This run uses the ASAP7 PDK with modified .lib files. The gates' delay, capacitance and power values were changed, so the results differ from those of the original ASAP7. The other PDK files (.lef, .gds, wire RC) are unchanged.

--- src/rtl/opcode_sequencer.sv ---
// opcode_sequencer: fetches 16-bit words from a synchronous program memory,
// forwards ordinary words to the core array as opcode + execute strobe, and
// executes the sequencer-reserved control words (0xB prefix) locally.
module opcode_sequencer #(
   parameter int ADDR_WIDTH = 8,
   parameter int LOOP_WIDTH = 8
) (
   input  logic                  clk,
   input  logic                  rst_n,
   input  logic                  start,
   input  logic                  sync_event,
   output logic [ADDR_WIDTH-1:0] prog_addr,
   input  logic [15:0]           prog_data,
   output logic [15:0]           opcode,
   output logic                  execute,
   output logic                  busy,
   output logic                  done
);

   typedef enum logic [1:0] {
      S_IDLE = 2'd0,
      S_RUN  = 2'd1,
      S_WAIT = 2'd2
   } state_t;

   localparam logic [3:0] RSVD_PREFIX  = 4'hB;
   localparam logic [2:0] OP_END       = 3'b000;
   localparam logic [2:0] OP_LOOP_SET  = 3'b001;
   localparam logic [2:0] OP_LOOP_BACK = 3'b010;
   localparam logic [2:0] OP_JUMP      = 3'b011;
   localparam logic [2:0] OP_WAIT      = 3'b100;

   state_t                state_q;
   logic [ADDR_WIDTH-1:0] pc_q;         // next address to present
   logic [ADDR_WIDTH-1:0] prog_addr_q;  // address currently presented to memory
   logic [ADDR_WIDTH-1:0] dec_addr_q;   // address of the word now on prog_data
   logic                  fetch_valid_q;
   logic [LOOP_WIDTH-1:0] loop_q;
   logic [15:0]           opcode_q;
   logic                  execute_q;
   logic                  busy_q;
   logic                  done_q;

   logic                  is_rsvd_d;
   logic [2:0]            subop_d;
   logic [ADDR_WIDTH-1:0] target_d;
   logic [LOOP_WIDTH-1:0] loop_imm_d;

   // Field extraction of the word being decoded this cycle.
   always_comb begin
      is_rsvd_d  = (prog_data[15:12] == RSVD_PREFIX);
      subop_d    = prog_data[11:9];
      target_d   = prog_data[ADDR_WIDTH-1:0];
      loop_imm_d = LOOP_WIDTH'(prog_data[7:0]);
   end

   // Sequencer FSM: fetch pipeline, local control execution and registered outputs.
   always_ff @(posedge clk or negedge rst_n) begin
      if (!rst_n) begin
         state_q       <= S_IDLE;
         pc_q          <= '0;
         prog_addr_q   <= '0;
         dec_addr_q    <= '0;
         fetch_valid_q <= 1'b0;
         loop_q        <= '0;
         opcode_q      <= '0;
         execute_q     <= 1'b0;
         busy_q        <= 1'b0;
         done_q        <= 1'b0;
      end else begin
         execute_q <= 1'b0;
         done_q    <= 1'b0;
         case (state_q)
            S_IDLE: begin
               if (start) begin
                  state_q       <= S_RUN;
                  busy_q        <= 1'b1;
                  prog_addr_q   <= '0;
                  pc_q          <= ADDR_WIDTH'(1);
                  fetch_valid_q <= 1'b0;
               end
            end
            S_RUN: begin
               // Default: stream sequential addresses; the word arriving next
               // belongs to the address presented until now.
               prog_addr_q   <= pc_q;
               pc_q          <= pc_q + ADDR_WIDTH'(1);
               fetch_valid_q <= 1'b1;
               dec_addr_q    <= prog_addr_q;
               if (fetch_valid_q) begin
                  if (is_rsvd_d) begin
                     case (subop_d)
                        OP_END: begin
                           state_q       <= S_IDLE;
                           busy_q        <= 1'b0;
                           done_q        <= 1'b1;
                           fetch_valid_q <= 1'b0;
                        end
                        OP_LOOP_SET: loop_q <= loop_imm_d;
                        OP_LOOP_BACK: begin
                           if (loop_q != '0) begin
                              // Redirect immediately; the in-flight word is discarded.
                              loop_q        <= loop_q - LOOP_WIDTH'(1);
                              prog_addr_q   <= target_d;
                              pc_q          <= target_d + ADDR_WIDTH'(1);
                              fetch_valid_q <= 1'b0;
                           end
                        end
                        OP_JUMP: begin
                           prog_addr_q   <= target_d;
                           pc_q          <= target_d + ADDR_WIDTH'(1);
                           fetch_valid_q <= 1'b0;
                        end
                        OP_WAIT: begin
                           // Resume point is the word after WAIT; refetched on release.
                           state_q       <= S_WAIT;
                           pc_q          <= dec_addr_q + ADDR_WIDTH'(1);
                           fetch_valid_q <= 1'b0;
                        end
                        default: ;
                     endcase
                  end else begin
                     opcode_q  <= prog_data;
                     execute_q <= 1'b1;
                  end
               end
            end
            S_WAIT: begin
               fetch_valid_q <= 1'b0;
               if (sync_event) begin
                  // Release restarts fetching exactly like a program start.
                  state_q     <= S_RUN;
                  prog_addr_q <= pc_q;
                  pc_q        <= pc_q + ADDR_WIDTH'(1);
               end
            end
            default: begin
               state_q       <= S_IDLE;
               busy_q        <= 1'b0;
               fetch_valid_q <= 1'b0;
            end
         endcase
      end
   end

   assign prog_addr = prog_addr_q;
   assign opcode    = opcode_q;
   assign execute   = execute_q;
   assign busy      = busy_q;
   assign done      = done_q;

endmodule

--- config.mk ---
export PLATFORM = asap7
export DESIGN_NAME = opcode_sequencer
export DESIGN_NICKNAME = d
export VERILOG_FILES = /design/src/rtl/opcode_sequencer.sv
export SDC_FILE = /design/constraint.sdc
export NUM_CORES = 1
export LEC_CHECK = 0
export BC_NLDM_LIB_FILES = /design/modified/asap7sc7p5t_AO_RVT_FF_nldm_211120.lib /design/modified/asap7sc7p5t_INVBUF_RVT_FF_nldm_220122.lib /design/modified/asap7sc7p5t_OA_RVT_FF_nldm_211120.lib /design/modified/asap7sc7p5t_SIMPLE_RVT_FF_nldm_211120.lib /design/modified/asap7sc7p5t_SEQ_RVT_FF_nldm_220123.lib
export BUFFER_PORTS_ARGS = -buffer_cell BUFx2_ASAP7_75t_R
export CAP_MARGIN = 20
export CORE_ASPECT_RATIO = 0.75
export CORE_MARGIN = 1.2
export CORE_UTILIZATION = 45
export CORNER = BC
export DETAILED_ROUTE_END_ITERATION = 10
export PLACE_DENSITY = 0.8
export SKIP_LAST_GASP = 1
export SLEW_MARGIN = 20
export SYNTH_ARGS = -nofsm -noshare
export SYNTH_HDL_FRONTEND = slang
export SYNTH_SLANG_ARGS = --single-unit
--- constraint.sdc ---
# times in ps, capacitances in fF
create_clock -name clk -period 210 [get_ports clk]
set_input_delay 31.5 -clock clk [delete_from_list [all_inputs] [get_ports clk]]
set_output_delay 31.5 -clock clk [all_outputs]
set_load 10 [all_outputs]
--- asap7_excerpts/config.mk ---
# Some lines of asap7/config.mk
# A value set with ?= is a default, which the design's own settings replace.
export DONT_USE_CELLS          = *x1p*_ASAP7* *xp*_ASAP7*
export DONT_USE_CELLS          += SDF* ICG*
export IO_PLACER_H             ?= M4
export IO_PLACER_V             ?= M5
export MIN_ROUTING_LAYER       ?= M2
export MIN_CLK_ROUTING_LAYER   ?= M4
export MAX_ROUTING_LAYER       ?= M7
--- asap7_excerpts/tech.lef ---
# Some lines of asap7/lef/asap7_tech_1x_201209.lef
LAYER M2
  TYPE ROUTING ;
  DIRECTION HORIZONTAL ;
  WIDTH 0.018 ;
  PITCH 0.045 0.036 ;
END M2
LAYER M3
  TYPE ROUTING ;
  DIRECTION VERTICAL ;
  PITCH 0.036 ;
  WIDTH 0.018 ;
END M3
LAYER M4
  TYPE ROUTING ;
  DIRECTION HORIZONTAL ;
  PITCH 0.048 ;
  WIDTH 0.024 ;
END M4
LAYER M5
  TYPE ROUTING ;
  DIRECTION VERTICAL ;
  PITCH 0.048 ;
  WIDTH 0.024 ;
END M5
LAYER M6
  TYPE ROUTING ;
  DIRECTION HORIZONTAL ;
  PITCH 0.064 ;
  WIDTH 0.032 ;
END M6
LAYER M7
  TYPE ROUTING ;
  DIRECTION VERTICAL ;
  PITCH 0.064 ;
  WIDTH 0.032 ;
  TYPE ROUTING ;
  DIRECTION VERTICAL ;
END M7
# Some lines of asap7/lef/asap7sc7p5t_28_R_1x_220121a.lef
SITE asap7sc7p5t
  CLASS CORE ;
  SIZE 0.054 BY 0.270 ;
END asap7sc7p5t
--- asap7_excerpts/setRC.tcl ---
# Some lines of asap7/setRC.tcl
# kohm/um and fF/um, for estimates until the routed wires are extracted.
set_layer_rc -layer M2 -resistance 4.62311E-02 -capacitance 1.84542E-01
set_layer_rc -layer M3 -resistance 3.63251E-02 -capacitance 1.53955E-01
set_layer_rc -layer M4 -resistance 2.03083E-02 -capacitance 1.89434E-01
set_layer_rc -layer M5 -resistance 1.93005E-02 -capacitance 1.71593E-01
set_layer_rc -layer M6 -resistance 1.18619E-02 -capacitance 1.76146E-01
set_layer_rc -layer M7 -resistance 1.25311E-02 -capacitance 1.47030E-01
set_wire_rc -signal -resistance 3.23151E-02 -capacitance 1.73323E-01
set_wire_rc -clock -resistance 5.13971E-02 -capacitance 1.44549E-01
--- asap7_excerpts/modified/cells.lib ---
/* Modified .lib (not the original ASAP7 values) */
/* Excerpt of the modified library that the flow read. Cells: for some kinds of gate, the type with
   the most instances after synthesis (run 1). It also covers part of the worst setup path after
   layout (run 1). Delay tables are given for some arcs of that path, cut to the rows and columns
   near its slews and loads. Where several tables fit an arc's edges, the slowest sets its delay;
   tables that set no delay on this path are left out. The other tables are samples, cut to their
   first index points. Units and nominal conditions, the same in each file, are given once. Other
   cells, attributes and tables are omitted. */
/* /design/modified/asap7sc7p5t_AO_RVT_FF_nldm_211120.lib (modified) */
library (asap7sc7p5t_AO_RVT_FF_nldm_211120) {
  delay_model : table_lookup;
  capacitive_load_unit (1,ff);
  leakage_power_unit : "1pW";
  time_unit : "1ps";
  voltage_unit : "1V";
  input_threshold_pct_fall : 50;
  input_threshold_pct_rise : 50;
  nom_voltage : 0.77;
  output_threshold_pct_fall : 50;
  output_threshold_pct_rise : 50;
  slew_lower_threshold_pct_fall : 10;
  slew_lower_threshold_pct_rise : 10;
  slew_upper_threshold_pct_fall : 90;
  slew_upper_threshold_pct_rise : 90;
  lu_table_template (delay_template_7x7_x1) {
    variable_1 : input_net_transition;
    variable_2 : total_output_net_capacitance;
  }
  power_lut_template (power_template_7x7_x1) {
    variable_1 : input_transition_time;
    variable_2 : total_output_net_capacitance;
  }
  cell (AO21x1_ASAP7_75t_R) {
    area : 0.08748;
    leakage_power () {
      value : 87.7562;
    }
    pin (Y) {
      direction : output;
      function : "(A1 * A2) + (B)";
      max_capacitance : 46.08;
      internal_power () {
        related_pin : "B";
        when : "(!A1 * !A2)";
        rise_power (power_template_7x7_x1) {
          index_1 ("5, 10, 20");
          index_2 ("0.72, 1.44, 2.88");
          values ( \
            "0.118335, 0.123902, 0.12873", \
            "0.112653, 0.117234, 0.122231", \
            "0.109326, 0.113478, 0.118756" \
          );
        }
      }
    }
    pin (A1) {
      direction : input;
      capacitance : 0.421605;
    }
    pin (A2) {
      direction : input;
      capacitance : 0.431238;
    }
    pin (B) {
      direction : input;
      capacitance : 0.431435;
    }
  }
  cell (AO21x2_ASAP7_75t_R) {
    area : 0.10206;
    pin (Y) {
      direction : output;
      function : "(A1 * A2) + (B)";
      max_capacitance : 92.16;
      timing () {
        related_pin : "A1";
        timing_sense : positive_unate;
        timing_type : combinational;
        cell_rise (delay_template_7x7_x1) {
          index_1 ("5, 10");
          index_2 ("2.88, 5.76, 11.52");
          values ( \
            "16.6363, 20.7791, 28.3149", \
            "17.516, 21.6533, 29.194" \
          );
        }
      }
    }
    pin (A1) {
      direction : input;
      capacitance : 0.421352;
    }
    pin (A2) {
      direction : input;
      capacitance : 0.432179;
    }
    pin (B) {
      direction : input;
      capacitance : 0.432351;
    }
  }
  cell (AO221x2_ASAP7_75t_R) {
    area : 0.16038;
    pin (Y) {
      direction : output;
      function : "(A1 * A2) + (B1 * B2) + (C)";
      max_capacitance : 92.16;
      timing () {
        related_pin : "A2";
        timing_sense : positive_unate;
        timing_type : combinational;
        when : "(A1 * !B1 * !B2 * !C)";
        cell_rise (delay_template_7x7_x1) {
          index_1 ("5, 10, 20");
          index_2 ("1.44, 2.88, 5.76");
          values ( \
            "22.513, 25.2776, 29.8244", \
            "23.4322, 26.1852, 30.7316", \
            "25.3041, 28.0572, 32.5966" \
          );
        }
      }
    }
    pin (A1) {
      direction : input;
      capacitance : 0.356282;
    }
    pin (A2) {
      direction : input;
      capacitance : 0.332812;
    }
    pin (B1) {
      direction : input;
      capacitance : 0.388028;
    }
    pin (B2) {
      direction : input;
      capacitance : 0.365249;
    }
    pin (C) {
      direction : input;
      capacitance : 0.363119;
    }
  }
}
/* /design/modified/asap7sc7p5t_INVBUF_RVT_FF_nldm_220122.lib (modified) */
library (asap7sc7p5t_INVBUF_RVT_FF_nldm_211120) {
  lu_table_template (delay_template_7x7_x1) {
    variable_1 : input_net_transition;
    variable_2 : total_output_net_capacitance;
  }
  power_lut_template (power_template_7x7_x1) {
    variable_1 : input_transition_time;
    variable_2 : total_output_net_capacitance;
  }
  cell (BUFx2_ASAP7_75t_R) {
    area : 0.0729;
    leakage_power () {
      value : 64.3642;
    }
    pin (Y) {
      direction : output;
      function : "A";
      max_capacitance : 92.16;
      timing () {
        related_pin : "A";
        timing_sense : positive_unate;
        timing_type : combinational;
        cell_rise (delay_template_7x7_x1) {
          index_1 ("5, 10");
          index_2 ("1.44, 2.88");
          values ( \
            "10.7797, 12.7225", \
            "12.075, 14.0128" \
          );
        }
      }
      internal_power () {
        related_pin : "A";
        rise_power (power_template_7x7_x1) {
          index_1 ("5, 10");
          index_2 ("1.44, 2.88");
          values ( \
            "0.317683, 0.33218", \
            "0.308174, 0.320798" \
          );
        }
      }
    }
    pin (A) {
      direction : input;
      capacitance : 0.530879;
    }
  }
  cell (INVx1_ASAP7_75t_R) {
    area : 0.04374;
    leakage_power () {
      value : 37.5086;
    }
    pin (Y) {
      direction : output;
      function : "!A";
      max_capacitance : 46.08;
      timing () {
        related_pin : "A";
        timing_sense : negative_unate;
        timing_type : combinational;
        cell_rise (delay_template_7x7_x1) {
          index_1 ("5, 10, 20");
          index_2 ("0.72, 1.44, 2.88");
          values ( \
            "7.51617, 10.3741, 15.9704", \
            "9.65508, 12.8077, 18.3788", \
            "12.6821, 16.8697, 23.4685" \
          );
        }
      }
    }
    pin (A) {
      direction : input;
      capacitance : 0.642693;
    }
  }
}
/* /design/modified/asap7sc7p5t_OA_RVT_FF_nldm_211120.lib (modified) */
library (asap7sc7p5t_OA_RVT_FF_nldm_211120) {
  lu_table_template (delay_template_7x7_x1) {
    variable_1 : input_net_transition;
    variable_2 : total_output_net_capacitance;
  }
  cell (OA21x2_ASAP7_75t_R) {
    area : 0.10206;
    leakage_power () {
      value : 78.1394;
    }
    pin (Y) {
      direction : output;
      function : "(A1 * B) + (A2 * B)";
      max_capacitance : 92.16;
      timing () {
        related_pin : "A1";
        timing_sense : positive_unate;
        timing_type : combinational;
        cell_rise (delay_template_7x7_x1) {
          index_1 ("5, 10, 20");
          index_2 ("1.44, 2.88, 5.76");
          values ( \
            "12.6241, 14.6666, 18.1654", \
            "13.8037, 15.8467, 19.3427", \
            "16.0653, 18.0873, 21.5762" \
          );
        }
      }
    }
    pin (A1) {
      direction : input;
      capacitance : 0.426666;
    }
    pin (A2) {
      direction : input;
      capacitance : 0.447458;
    }
    pin (B) {
      direction : input;
      capacitance : 0.439061;
    }
  }
}
/* /design/modified/asap7sc7p5t_SIMPLE_RVT_FF_nldm_211120.lib (modified) */
library (asap7sc7p5t_SIMPLE_RVT_FF_nldm_250407) {
  lu_table_template (delay_template_7x7) {
    variable_1 : input_net_transition;
    variable_2 : total_output_net_capacitance;
  }
  cell (AND2x2_ASAP7_75t_R) {
    area : 0.08748;
    cell_leakage_power : 118.806;
    leakage_power () {
      value : 118.806;
    }
    pin (Y) {
      direction : output;
      function : "(A * B)";
      max_capacitance : 92.16;
    }
    pin (A) {
      direction : input;
      capacitance : 0.395869;
    }
    pin (B) {
      direction : input;
      capacitance : 0.403908;
    }
  }
  cell (AND2x4_ASAP7_75t_R) {
    area : 0.1458;
    pin (Y) {
      direction : output;
      function : "(A * B)";
      max_capacitance : 184.32;
      timing () {
        related_pin : "A";
        timing_sense : positive_unate;
        timing_type : combinational;
        cell_rise (delay_template_7x7) {
          index_1 ("10, 20");
          index_2 ("2.88, 5.76");
          values ( \
            "16.6472, 19.3961", \
            "18.5189, 21.284" \
          );
        }
      }
    }
    pin (A) {
      direction : input;
      capacitance : 0.789803;
    }
    pin (B) {
      direction : input;
      capacitance : 0.76111;
    }
  }
  cell (AND5x1_ASAP7_75t_R) {
    area : 0.11664;
    pin (Y) {
      direction : output;
      function : "(A * B * C * D * E)";
      max_capacitance : 368.64;
      timing () {
        related_pin : "E";
        timing_sense : positive_unate;
        timing_type : combinational;
        cell_rise (delay_template_7x7) {
          index_1 ("10, 20, 40");
          index_2 ("5.76, 11.52, 23.04");
          values ( \
            "48.2869, 65.7897, 99.3179", \
            "49.4002, 66.9021, 100.436", \
            "51.0499, 68.6115, 102.145" \
          );
        }
      }
    }
    pin (A) {
      direction : input;
      capacitance : 0.396047;
    }
    pin (B) {
      direction : input;
      capacitance : 0.364727;
    }
    pin (C) {
      direction : input;
      capacitance : 0.363738;
    }
    pin (D) {
      direction : input;
      capacitance : 0.363513;
    }
    pin (E) {
      direction : input;
      capacitance : 0.392284;
    }
  }
  cell (AND5x2_ASAP7_75t_R) {
    area : 0.2916;
    pin (Y) {
      direction : output;
      function : "(A * B * C * D * E)";
      max_capacitance : 368.64;
      timing () {
        related_pin : "D";
        timing_sense : positive_unate;
        timing_type : combinational;
        cell_rise (delay_template_7x7) {
          index_1 ("20, 40");
          index_2 ("5.76, 11.52");
          values ( \
            "42.1431, 52.1245", \
            "44.7976, 54.8427" \
          );
        }
      }
    }
    pin (A) {
      direction : input;
      capacitance : 0.760641;
    }
    pin (B) {
      direction : input;
      capacitance : 0.72702;
    }
    pin (C) {
      direction : input;
      capacitance : 0.749273;
    }
    pin (D) {
      direction : input;
      capacitance : 0.725963;
    }
    pin (E) {
      direction : input;
      capacitance : 0.717759;
    }
  }
  cell (NAND2x1_ASAP7_75t_R) {
    area : 0.08748;
    cell_leakage_power : 99.311;
    leakage_power () {
      value : 99.311;
    }
    pin (Y) {
      direction : output;
      function : "(!A) + (!B)";
      max_capacitance : 46.08;
      timing () {
        related_pin : "A";
        timing_sense : negative_unate;
        timing_type : combinational;
        cell_rise (delay_template_7x7) {
          index_1 ("5, 10");
          index_2 ("0.72, 1.44");
          values ( \
            "6.5917, 8.29362", \
            "7.98488, 9.69697" \
          );
        }
      }
    }
    pin (A) {
      direction : input;
      capacitance : 0.820025;
    }
    pin (B) {
      direction : input;
      capacitance : 0.821218;
    }
  }
  cell (NOR2x1_ASAP7_75t_R) {
    area : 0.08748;
    cell_leakage_power : 54.5888;
    leakage_power () {
      value : 54.5888;
    }
    pin (Y) {
      direction : output;
      function : "(!A * !B)";
      max_capacitance : 46.08;
      timing () {
        related_pin : "A";
        timing_sense : negative_unate;
        timing_type : combinational;
        cell_rise (delay_template_7x7) {
          index_1 ("5, 10, 20");
          index_2 ("0.72, 1.44");
          values ( \
            "5.49154, 7.02048", \
            "6.47794, 8.05568", \
            "7.74874, 9.62984" \
          );
        }
      }
    }
    pin (A) {
      direction : input;
      capacitance : 0.980496;
    }
    pin (B) {
      direction : input;
      capacitance : 0.993771;
    }
  }
  cell (OR3x1_ASAP7_75t_R) {
    area : 0.08748;
    cell_leakage_power : 91.0084;
    leakage_power () {
      value : 91.0084;
    }
    pin (Y) {
      direction : output;
      function : "(A) + (B) + (C)";
      max_capacitance : 46.08;
    }
    pin (A) {
      direction : input;
      capacitance : 0.640621;
    }
    pin (B) {
      direction : input;
      capacitance : 0.600923;
    }
    pin (C) {
      direction : input;
      capacitance : 0.633343;
    }
  }
  cell (OR4x2_ASAP7_75t_R) {
    area : 0.11664;
    pin (Y) {
      direction : output;
      function : "(A) + (B) + (C) + (D)";
      max_capacitance : 92.16;
      timing () {
        related_pin : "D";
        timing_sense : positive_unate;
        timing_type : combinational;
        cell_rise (delay_template_7x7) {
          index_1 ("10, 20");
          index_2 ("1.44, 2.88, 5.76");
          values ( \
            "12.9717, 15.0378, 18.7458", \
            "15.5495, 17.6064, 21.2939" \
          );
        }
      }
    }
    pin (A) {
      direction : input;
      capacitance : 0.643814;
    }
    pin (B) {
      direction : input;
      capacitance : 0.601691;
    }
    pin (C) {
      direction : input;
      capacitance : 0.599449;
    }
    pin (D) {
      direction : input;
      capacitance : 0.617121;
    }
  }
  cell (TIEHIx1_ASAP7_75t_R) {
    area : 0.04374;
    cell_leakage_power : 0.648635;
    leakage_power () {
      value : 0.648635;
    }
    pin (H) {
      direction : output;
      function : "1";
    }
  }
  cell (XOR2x2_ASAP7_75t_R) {
    area : 0.16038;
    cell_leakage_power : 189.264;
    leakage_power () {
      value : 189.264;
    }
    pin (Y) {
      direction : output;
      function : "(A * !B) + (!A * B)";
      max_capacitance : 92.16;
      timing () {
        related_pin : "A";
        timing_sense : non_unate;
        timing_type : combinational;
        cell_rise (delay_template_7x7) {
          index_1 ("5, 10");
          index_2 ("1.44, 2.88, 5.76");
          values ( \
            "18.542, 20.6172, 24.1497", \
            "19.7198, 21.7983, 25.3302" \
          );
        }
      }
    }
    pin (A) {
      direction : input;
      capacitance : 0.766786;
    }
    pin (B) {
      direction : input;
      capacitance : 0.83294;
    }
  }
}
/* /design/modified/asap7sc7p5t_SEQ_RVT_FF_nldm_220123.lib (modified) */
library (asap7sc7p5t_SEQ_RVT_FF_nldm_220123) {
  lu_table_template (delay_template_7x7) {
    variable_1 : input_net_transition;
    variable_2 : total_output_net_capacitance;
  }
  power_lut_template (passive_power_template_7x1) {
    variable_1 : input_transition_time;
  }
  cell (DFFASRHQNx1_ASAP7_75t_R) {
    area : 0.37908;
    leakage_power () {
      value : 202.111;
    }
    pin (QN) {
      direction : output;
      function : "IQN";
      max_capacitance : 46.08;
      timing () {
        related_pin : "CLK";
        timing_sense : non_unate;
        timing_type : rising_edge;
        cell_rise (delay_template_7x7) {
          index_1 ("10, 20");
          index_2 ("1.44, 2.88");
          values ( \
            "52.9213, 60.2701", \
            "56.3336, 63.6818" \
          );
        }
      }
    }
    pin (CLK) {
      direction : input;
      capacitance : 0.362269;
      internal_power () {
        when : "(!D * !RESETN * !SETN * !QN)";
        rise_power (passive_power_template_7x1) {
          index_1 ("5, 10");
          values ( \
            "0.34788, 0.342846" \
          );
        }
      }
    }
    pin (D) {
      direction : input;
      capacitance : 0.448869;
    }
    pin (RESETN) {
      direction : input;
      capacitance : 0.578094;
    }
    pin (SETN) {
      direction : input;
      capacitance : 0.838411;
    }
    ff (IQN,IQNN) {
      clear : "!SETN";
      clocked_on : "CLK";
      next_state : "!D";
      preset : "!RESETN";
    }
  }
}
The following results are with the modified .lib, not the original.
==> Cells and area after synthesis (run 1), for the excerpt's cell types <==
{ "synth_cells_by_type": {"columns": ["cell", "n", "area_um2"], "rows": [
  ["DFFASRHQNx1", 54, 20.470],
  ["INVx1", 49, 2.143],
  ["BUFx2", 43, 3.135],
  ["AO21x1", 39, 3.412],
  ["AND2x2", 27, 2.362],
  ["NAND2x1", 19, 1.662],
  ["OA21x2", 18, 1.837],
  ["OR3x1", 11, 0.962],
  ["XOR2x2", 9, 1.443],
  ["AND5x2", 2, 0.583],
  ["AND2x4", 2, 0.292],
  ["AND5x1", 2, 0.233],
  ["NOR2x1", 2, 0.175],
  ["AO221x2", 1, 0.160],
  ["OR4x2", 1, 0.117],
  ["AO21x2", 1, 0.102],
  ["TIEHIx1", 1, 0.044],
  ["types not in the excerpt (24)", 103, 11.926],
  ["all cells", 384, 51.059]
]} }

==> Cell delays on the worst setup path of the routed design (run 1) <==
With extracted wires. A load is pins plus wire; the timer also models wire resistance, so a delay can differ from the table's value at that load.
{ "layout_launch": {"path_kind": "reg-to-reg", "launch_clk_at_ps": 34.7} }
{ "layout_path_arcs": {"columns": ["cell", "pins", "edge_in_out", "input_wire_delay_ps", "input_transition_ps", "fanout", "load_fF", "arc_delay_ps"], "rows": [
  ["DFFASRHQNx1", "CLK to QN", "rise to rise", 0.0, 14.8, 2, 1.54, 55.0],
  ["AND5x2", "D to Y", "rise to rise", 0.1, 23.9, 2, 1.69, 35.6],
  ["AND2x4", "A to Y", "rise to rise", 0.2, 14.1, 2, 0.86, 15.5],
  ["AO221x2", "A2 to Y", "rise to rise", 0.1, 6.1, 2, 1.26, 22.3],
  ["AO21x2", "A1 to Y", "rise to rise", 0.1, 9.7, 8, 4.22, 19.2],
  ["AND5x1", "E to Y", "rise to rise", 0.3, 16.5, 1, 0.81, 34.0],
  ["OR4x2", "D to Y", "rise to rise", 0.1, 14.5, 1, 0.63, 12.9]
]} }
{ "layout_capture": {"arrival_ps": 230.1, "required_ps": 230.4, "path_slack_ps": 0.4} }

The following results are with the modified .lib, not the original.
==> flow_summary.json, run 1 <==
{
  "status": "finished, final reports clean",
  "cts_buffer_depth": 2,
  "totalWireLength_um": 1057,
  "tightestPinTransition_ps": 119.0,
  "cp-end-kind": "register",
  "whs_ps": 3.142,
  "critPathMaxStageDelay_ps": 55,
  "max_slew_margin_pct": 62.81,
  "max_freq_mhz": 4770,
  "die_h_um": 11.62,
  "p_leak_nw": 32.05,
  "clkLatencyLatePin_ps": 35,
  "hold_path_class": "input pin to register",
  "ys_top_cells_by_area": "DFFASRHQNx1 (40%), AO21x1 (6.7%), BUFx2 (6.1%)",
  "drc": 0,
  "port_buffers": 46,
  "cts_root_buffer": "BUFx4",
  "fp.dieArea_sq_um": 170.9,
  "finalNetCount": 491,
  "synth_top_area_cell": "DFFASRHQNx1",
  "cp.required_ps": 230,
  "start_util_pct": 46.96,
  "gp_congestion": 0.5480,
  "stdcell_area_sq_um": 58.22,
  "synth_cells": 384,
  "cap_violations": 0,
  "io_pins": 47,
  "grt_max_degree": 55,
  "critPathMaxFanout": 8,
  "finClkSkew_ps": 1.997,
  "slew_violations": 0,
  "ys_warn_count": 1,
  "drive_above_1_share_pct": 37.45,
  "grt-ovfl-total": 0,
  "die_w_um": 14.70,
  "area_growth_syn_to_layout_pct": 14.02,
  "wl_m2_um": 401,
  "yosysSeqAreaShare_pct": 40.09,
  "route.m3.wl_um": 481,
  "fin_crit_sh_pct": 99.82,
  "place_area_sq_um": 57.39,
  "cts.sinks": 54,
  "cts_tree": "built",
  "dp_hpwl_um": 797.4,
  "h-tree-depth": 2,
  "critPathArrivalTime_ps": 230,
  "worst_ir_drop_vdd_v": 0.008359,
  "synth.distinct_cells": 41,
  "grt_pass1_wl_um": 1700,
  "hold_viol_final": 0,
  "rows": 33,
  "fin_crit_ps": 209.6,
  "drt-initial-drc-count": 104,
  "clkSlewWorstSetupHoldPaths_ps": 16,
  "setup-violations-final": 0,
  "synth-seq-cells": 54,
  "grt_pass1_vias": 3517,
  "grt_setup_unrepaired": "true",
  "synth_area_sq_um": 51.06,
  "power_density_mw_per_mm2": 38220,
  "num_vias": 3861,
  "start_kind": "register",
  "grt_use_total_pct": 7.645,
  "wl_m4_um": 145,
  "drt_pre_antenna_iters": 4,
  "avgRoutedWirePerCell_um": 1.972,
  "setup.worst_path.class": "register to register",
  "ant_nets": 0,
  "antennaDiodeCount": 0,
  "core_sq_um": 108.7,
  "final-seq-area_sq_um": 20.47,
  "crit_slowest_cell": "DFFASRHQNx1",
  "total_power_w": 0.002225,
  "avgSynthCellArea_sq_um": 0.1330,
  "cts_buffers": 5,
  "synth_top_area_share_pct": 40.09,
  "cp_cell_sequence": "AND5x2 -> AND2x4 -> AO221x2 -> AO21x2 -> AND5x1 -> OR4x2",
  "multi_input_area_sq_um": 24.36,
  "vias_per_cell": 7.203,
  "fillers": 563
}
stage by stage:
| step | std cells | TNS, ps | util, % | setup slack [ps] |
|---|---|---|---|---|
| after floorplan | 437 | -25.85 | - | -4.156 |
| after global placement | 527 | 0 | 52.78 | 3.071 |
| after detailed placement | 527 | -0.1948 | 52.78 | -0.1948 |
| after CTS | 536 | 0 | 53.53 | 0.4246 |
| after global routing | 536 | -5.191 | 53.54 | -2.674 |
| final | 536 | 0 | 53.54 | 0.3705 |
cell families after synthesis:
logic type             after synthesis  share of synthesized area, %
AO/OA/AOI/OAI                      108                         23.56
XOR/XNOR                            11                         3.455
buffers and inverters              103                         12.11
other                                1                       0.08567
flip-flops                          54                         40.09
AND/OR/NAND/NOR                    107                         20.70
cells in the mapped netlist:
library cell / n
NAND2x1: 19
XNOR2x2: 2
AND4x1: 7
DFFASRHQNx1: 54
OR3x2: 1
AND3x1: 15
AO21x2: 1
AND2x2: 27
OR3x1: 11
BUFx3: 6
NOR2x1: 2
AND4x2: 2
OA21x2: 18
AO22x1: 3
NOR3x1: 1
OA211x2: 5
OR5x1: 2
AND3x4: 2
AO33x2: 1
OAI21x1: 4
INVx2: 4
AO32x1: 9
BUFx6f: 1
AO221x1: 11
TIEHIx1: 1
OR4x2: 1
AO222x2: 2
AO221x2: 1
AOI211x1: 3
XOR2x2: 9
AOI21x1: 7
AND2x4: 2
OR4x1: 3
INVx1: 49
AO21x1: 39
OA22x2: 4
AND5x2: 2
AND5x1: 2
OR2x2: 7
AND3x2: 1
BUFx2: 43
routing by layer:
metal	vias to the layer above	track usage (%)	part of all wire [%]
M7	-	0	0
M5	3	1.777	2.5
M6	0	0	0.19
M2	2095	19.14	38
M1	1414	-	-
M3	321	14.11	46
M4	28	2.498	14
registers in the layout, summed over array words and instances, names as in the netlist, 2 cells and up:
register	flops
opcode	16
dec_addr_q	8
loop_q	8
pc_q	8
prog_addr	8
state_q	2
final timing paths:
check,from,end,slack (ps),cells past startpoint
setup / recovery,loop_q[7],pc_q[7],0.4,6
hold / removal,prog_data[15],opcode[15],3,2
setup reg to reg,loop_q[7],pc_q[7],0.4,6
hold reg to reg,loop_q[2],loop_q[2],54,2
max in group asynchronous,rst_n,opcode[6],178,1
min in group asynchronous,rst_n,dec_addr_q[2],4,1
layout by cell type (no fill, tap or decap), types with 4 or more instances in the layout:
cell type and count:
AND2x2 27, AND3x1 15, AND4x1 7, AO21x1 39, AO221x1 11, AO32x1 9
AOI21x1 7, BUFx2 46, BUFx3 30, BUFx4 5, DFFASRHQNx1 54, INVx1 48
INVx2 5, NAND2x1 19, OA211x2 5, OA21x2 18, OA22x2 4, OAI21x1 4
OR2x2 7, OR3x1 11, TIEHIx1 54, XOR2x2 9
critical path, delay by kind of cell (launching register included):
family,cells,cell delay [ps]
simple gates,4,98
flops,1,55
compound gates,2,42
area by class of cell:
cell class,instances,share of cell area (%)
repair buffers,77,10.52
tie cells,54,4.057
clock buffers,5,0.8765
inverters,53,4.157
flip-flops and latches,54,35.16
clock inverters,1,0.07513
well taps,66,3.306
multi-input cells,226,41.85
report_power, final:
group	internal (W)	switching, W	leakage, nW
Combinational	0.000665	0.000688	25.2
Clock	0.0000826	0.0000955	0.300
Sequential	0.000618	0.0000748	6.52
Total	0.00137	0.000859	32.1
repair_timing:
item	in CTS	in global routing
hold endpoints to repair	0	0
pin swaps	1	0
setup buffers	3	0
resized for setup	0	1
hold buffers	0	0
setup endpoints to repair	2	4
Power figures use the tool's default switching activity.
==> run 2, diff against run 1 <==
--- a/config.mk
+++ b/config.mk
@@ -14,6 +14,7 @@
 export CORNER = BC
 export DETAILED_ROUTE_END_ITERATION = 10
 export PLACE_DENSITY = 0.8
+export REMOVE_ABC_BUFFERS = 1
 export SKIP_LAST_GASP = 1
 export SLEW_MARGIN = 20
 export SYNTH_ARGS = -nofsm -noshare
The following results are with the modified .lib, not the original.
==> flow_summary.json, run 2 (same netlist as run 1, synthesis figures left out) <==
{
  "cap_violations": 0,
  "dp_cells": 529,
  "finalNonFillerCells": 541,
  "core_sq_um": 108.7,
  "avgRoutedWirePerCell_um": 2.070,
  "worst_r2r_path_depth": 7,
  "r2r_slack_ps": 0.4,
  "drt-initial-drc-count": 105,
  "power_density_mw_per_mm2": 38310,
  "grt_use_total_pct": 8.140,
  "gp_congestion": 0.5436,
  "setup.worst_path.class": "register to register",
  "dp_hpwl_um": 828.3,
  "grt_pass1_wl_um": 1784,
  "fin_crit_ps": 209.6,
  "status": "finished, final reports clean",
  "grt_setup_unrepaired": "true",
  "grt-ovfl-total": 0,
  "start_kind": "register",
  "place_ws_ps": -1.427,
  "setup-violations-final": 0,
  "start_util_pct": 46.96,
  "fp.dieArea_sq_um": 170.9,
  "antennaDiodeCount": 0,
  "r2r_start": "loop_q[5]",
  "drive_above_1_share_pct": 38.74,
  "area_growth_syn_to_layout_pct": 15.65,
  "cp.required_ps": 229,
  "tightestPinTransition_ps": 126.0,
  "vias_per_cell": 7.163,
  "hold_start": "prog_data[12]",
  "critPathMaxFanout": 7,
  "cts.sinks": 54,
  "total_power_w": 0.002262,
  "final.setup.tns_ps": 0,
  "route.m3.wl_um": 529,
  "final.setup.worst_slack_ps": 0.3555,
  "critPathArrivalTime_ps": 228,
  "hold_path_class": "input pin to register",
  "cts_tree": "built",
  "rows": 33,
  "grt_pass1_vias": 3582,
  "final_util_pct": 54.30,
  "io_pins": 47,
  "drc": 0,
  "clkLatencyLatePin_ps": 36,
  "max_freq_mhz": 4770,
  "grt_max_degree": 55,
  "finalNetCount": 495,
  "slew_violations": 0,
  "cts_buffer_depth": 2,
  "clkSlewWorstSetupHoldPaths_ps": 16,
  "max_slew_margin_pct": 60.62,
  "hold_viol_final": 0,
  "fillers": 561,
  "wl_m4_um": 142,
  "hold-path-endpoint": "opcode[12]",
  "most-common-layout-cells": "DFFASRHQNx1 (54), TIEHIx1 (54), INVx1 (47), BUFx2 (47), AO21x1 (39)",
  "totalWireLength_um": 1120,
  "die_w_um": 14.70,
  "largest_reg_flops": 16,
  "cts_buffers": 5,
  "hold_path_depth": 2,
  "num_vias": 3875,
  "p_leak_nw": 32.53,
  "r2r_end": "pc_q[3]",
  "fin_crit_sh_pct": 99.83,
  "die_h_um": 11.62,
  "hold_buffers": 0,
  "cts_root_buffer": "BUFx4",
  "cp-end-kind": "register",
  "h-tree-depth": 2,
  "drt_pre_antenna_iters": 4,
  "wl_m2_um": 421,
  "ant_nets": 0,
  "port_buffers": 46,
  "finClkSkew_ps": 2.630,
  "worst_ir_drop_vdd_v": 0.008592
}
-- run 2: timing repair --
item / in CTS / in global routing
setup endpoints to repair: 3 / 5
endpoints found under the hold margin: 0 / 0
setup buffers: 1 / 4
pin swaps: 4 / 4
resized for setup: 3 / 2
-- run 2: cell type report --
cell class	count	area [sq um]	area share [%]
clock buffers	6	0.5832	0.9877
clock inverters	1	0.07290	0.1235
inverters	53	2.406	4.074
multi-input cells	226	24.82	42.02
flip-flops and latches	54	20.47	34.67
well taps	66	1.925	3.259
tie cells	54	2.362	4.000
repair buffers	81	6.415	10.86
-- run 2: worst max path at each step --
stage	start	endpoint	slack, ps	depth (start not counted)
5_1_grt	loop_q[2]	pc_q[3]	-4	7
4_1_cts	loop_q[6]	pc_q[7]	-0.3	6
6_report	loop_q[5]	pc_q[3]	0.4	7
2_1_floorplan	state_q[1]	pc_q[2]	-9	6
3_5_place_dp	loop_q[5]	pc_q[7]	-1	6
3_3_place_gp	loop_q[5]	pc_q[7]	4	6
-- run 2: power by group --
part           internal [W]  switching (W)  total [W]
clock             0.0000924      0.0000995   0.000192
sequential         0.000618      0.0000771   0.000695
combinational      0.000676       0.000698    0.00137
total               0.00139       0.000875    0.00226
-- run 2: metrics by stage --
| step | hold slack [ps] | area [sq um] |
|---|---|---|
| floorplan | 10.20 | 49.57 |
| global route | 0.8360 | 59.05 |
| global placement | 42.90 | 57.47 |
| CTS | 2.382 | 58.58 |
| detailed placement | 43.31 | 57.47 |
| finish | 2.183 | 59.05 |
-- run 2: metal layers --
layer	vias up	part of all wire [%]	GRT usage (%)
M4	25	13	3.175
M5	0	2.4	1.874
M3	272	47	15.13
M2	2155	38	19.82
M6	0	0	0
M7	-	0	0
M1	1423	-	-
-- run 2: worst max-delay path, stage by stage, from the launching register on --
cell	delay (ps)
DFFASRHQNx1	56
AND5x2	35
AND2x4	16
AO221x2	22
AO21x2	21
BUFx3	13
AO32x1	15
AO221x1	13
==> run 3, diff against run 2 <==
--- a/config.mk
+++ b/config.mk
@@ -13,6 +13,7 @@
 export CORE_UTILIZATION = 45
 export CORNER = BC
 export DETAILED_ROUTE_END_ITERATION = 10
+export HOLD_SLACK_MARGIN = 6.0
 export PLACE_DENSITY = 0.8
 export REMOVE_ABC_BUFFERS = 1
 export SKIP_LAST_GASP = 1
The following results are with the modified .lib, not the original.
==> flow_summary.json, run 3 (same netlist as run 1, synthesis figures left out) <==
{
  "rows": 33,
  "totalWireLength_um": 1119,
  "drive_above_1_share_pct": 39.50,
  "grt-ovfl-total": 0,
  "m4_usage_pct": 3.105,
  "dp_hpwl_um": 828.3,
  "grt-busiest-layer": "M2",
  "start_util_pct": 46.96,
  "avgRoutedWirePerCell_um": 2.046,
  "clkSlewWorstSetupHoldPaths_ps": 16,
  "setup-violations-final": 0,
  "final.setup.worst_slack_ps": 0.1232,
  "area_growth_syn_to_layout_pct": 16.51,
  "cap_violations": 0,
  "cts_root_buffer": "BUFx4",
  "io_pins": 47,
  "p_leak_nw": 32.72,
  "hold_viol_final": 0,
  "cp.required_ps": 229,
  "cts_buffers": 5,
  "most-common-layout-cells": "DFFASRHQNx1 (54), TIEHIx1 (54), BUFx2 (53)",
  "grt_setup_unrepaired": "true",
  "gp_congestion": 0.5436,
  "die_w_um": 14.70,
  "cts_buffer_depth": 2,
  "drt-initial-drc-count": 103,
  "fp.dieArea_sq_um": 170.9,
  "critPathArrivalTime_ps": 229,
  "cp-end-kind": "register",
  "worst_ir_drop_vdd_v": 0.008538,
  "port_buffers": 46,
  "die_h_um": 11.62,
  "grt_pass1_wl_um": 1788,
  "final_util_pct": 54.71,
  "grt_max_degree": 55,
  "max_slew_margin_pct": 60.89,
  "num_vias": 3876,
  "status": "finished, final reports clean",
  "setup.worst_path.class": "register to register",
  "largest_reg_flops": 16,
  "cts.sinks": 54,
  "drc": 0,
  "core_sq_um": 108.7,
  "grt_use_m3_pct": 15.26,
  "use_m2_pct": 19.91,
  "h-tree-depth": 2,
  "critPathMaxFanout": 7,
  "stdcell_area_sq_um": 59.49,
  "fin_crit_ps": 209.9,
  "clkLatencyLatePin_ps": 36,
  "cts_tree": "built",
  "place_ws_ps": -1.427,
  "slew_violations": 0,
  "grt_use_total_pct": 8.152,
  "hold_path_class": "input pin to register",
  "max_freq_mhz": 4765,
  "vias_per_cell": 7.086,
  "fin_crit_sh_pct": 99.94,
  "drt_pre_antenna_iters": 4,
  "finClkSkew_ps": 2.505,
  "place_area_sq_um": 57.47,
  "antennaDiodeCount": 0,
  "start_kind": "register",
  "finalNetCount": 501,
  "ant_nets": 0,
  "grt_pass1_vias": 3603,
  "power_density_mw_per_mm2": 38060,
  "tightestPinTransition_ps": 125.2
}
run 3: power breakdown:
| part | internal (W) | switching, W |
|---|---|---|
| Combinational | 0.000679 | 0.000698 |
| Sequential | 0.000618 | 0.0000774 |
| Clock | 0.0000924 | 0.0000993 |
run 3: final cells by class:
class	instances	area [sq um]
Clock buffer	6	0.5832
Clock inverter	1	0.07290
Multi-Input combinational cell	226	24.82
Timing Repair Buffer	87	6.853
Fill cell	559	49.25
Inverter	53	2.406
Sequential cell	54	20.47
Tap cell	66	1.925
Tie cell	54	2.362
run 3: worst paths after layout:
kind,cells after the start,startpoint,to,slack (ps)
max,7,loop_q[5],pc_q[3],0.1
min,2,prog_data[6],prog_addr[6],7
max reg2reg,7,loop_q[5],pc_q[3],0.1
min reg2reg,2,dec_addr_q[7],dec_addr_q[7],55
max in group asynchronous,2,rst_n,loop_q[4],164
min in group asynchronous,2,rst_n,dec_addr_q[2],13
run 3: worst max-delay path, stage by stage, from the launching register on:
cell	delay (ps)
DFFASRHQNx1	56
AND5x2	35
AND2x4	16
AO221x2	22
AO21x2	21
BUFx3	13
AO32x1	15
AO221x1	13
run 3: through the flow:
stage               instances  power (W)  hold WS, ps  setup TNS, ps
finish                    547   0.002264        7.330              0
global route              547   0.002338        6.133         -3.590
CTS                       542   0.002252        6.891        -0.3144
detailed placement        529   0.002055        43.31         -1.427
global placement          529   0.002037        42.90              0
floorplan                 387   0.001682        10.20         -86.95
run 3: timing repair:
| action | CTS | global route |
|---|---|---|
| hold buffers | 5 | 1 |
| setup endpoints to repair | 3 | 5 |
| resized for setup | 3 | 2 |
| hold endpoints to repair | 5 | 3 |
| pin swaps | 4 | 4 |
| setup buffers | 1 | 4 |
run 3: routing by layer:
layer,up-vias,routed length (um)
M3,282,534
M7,-,0
M5,0,24
M1,1435,-
M4,25,144
M6,0,0
M2,2134,415
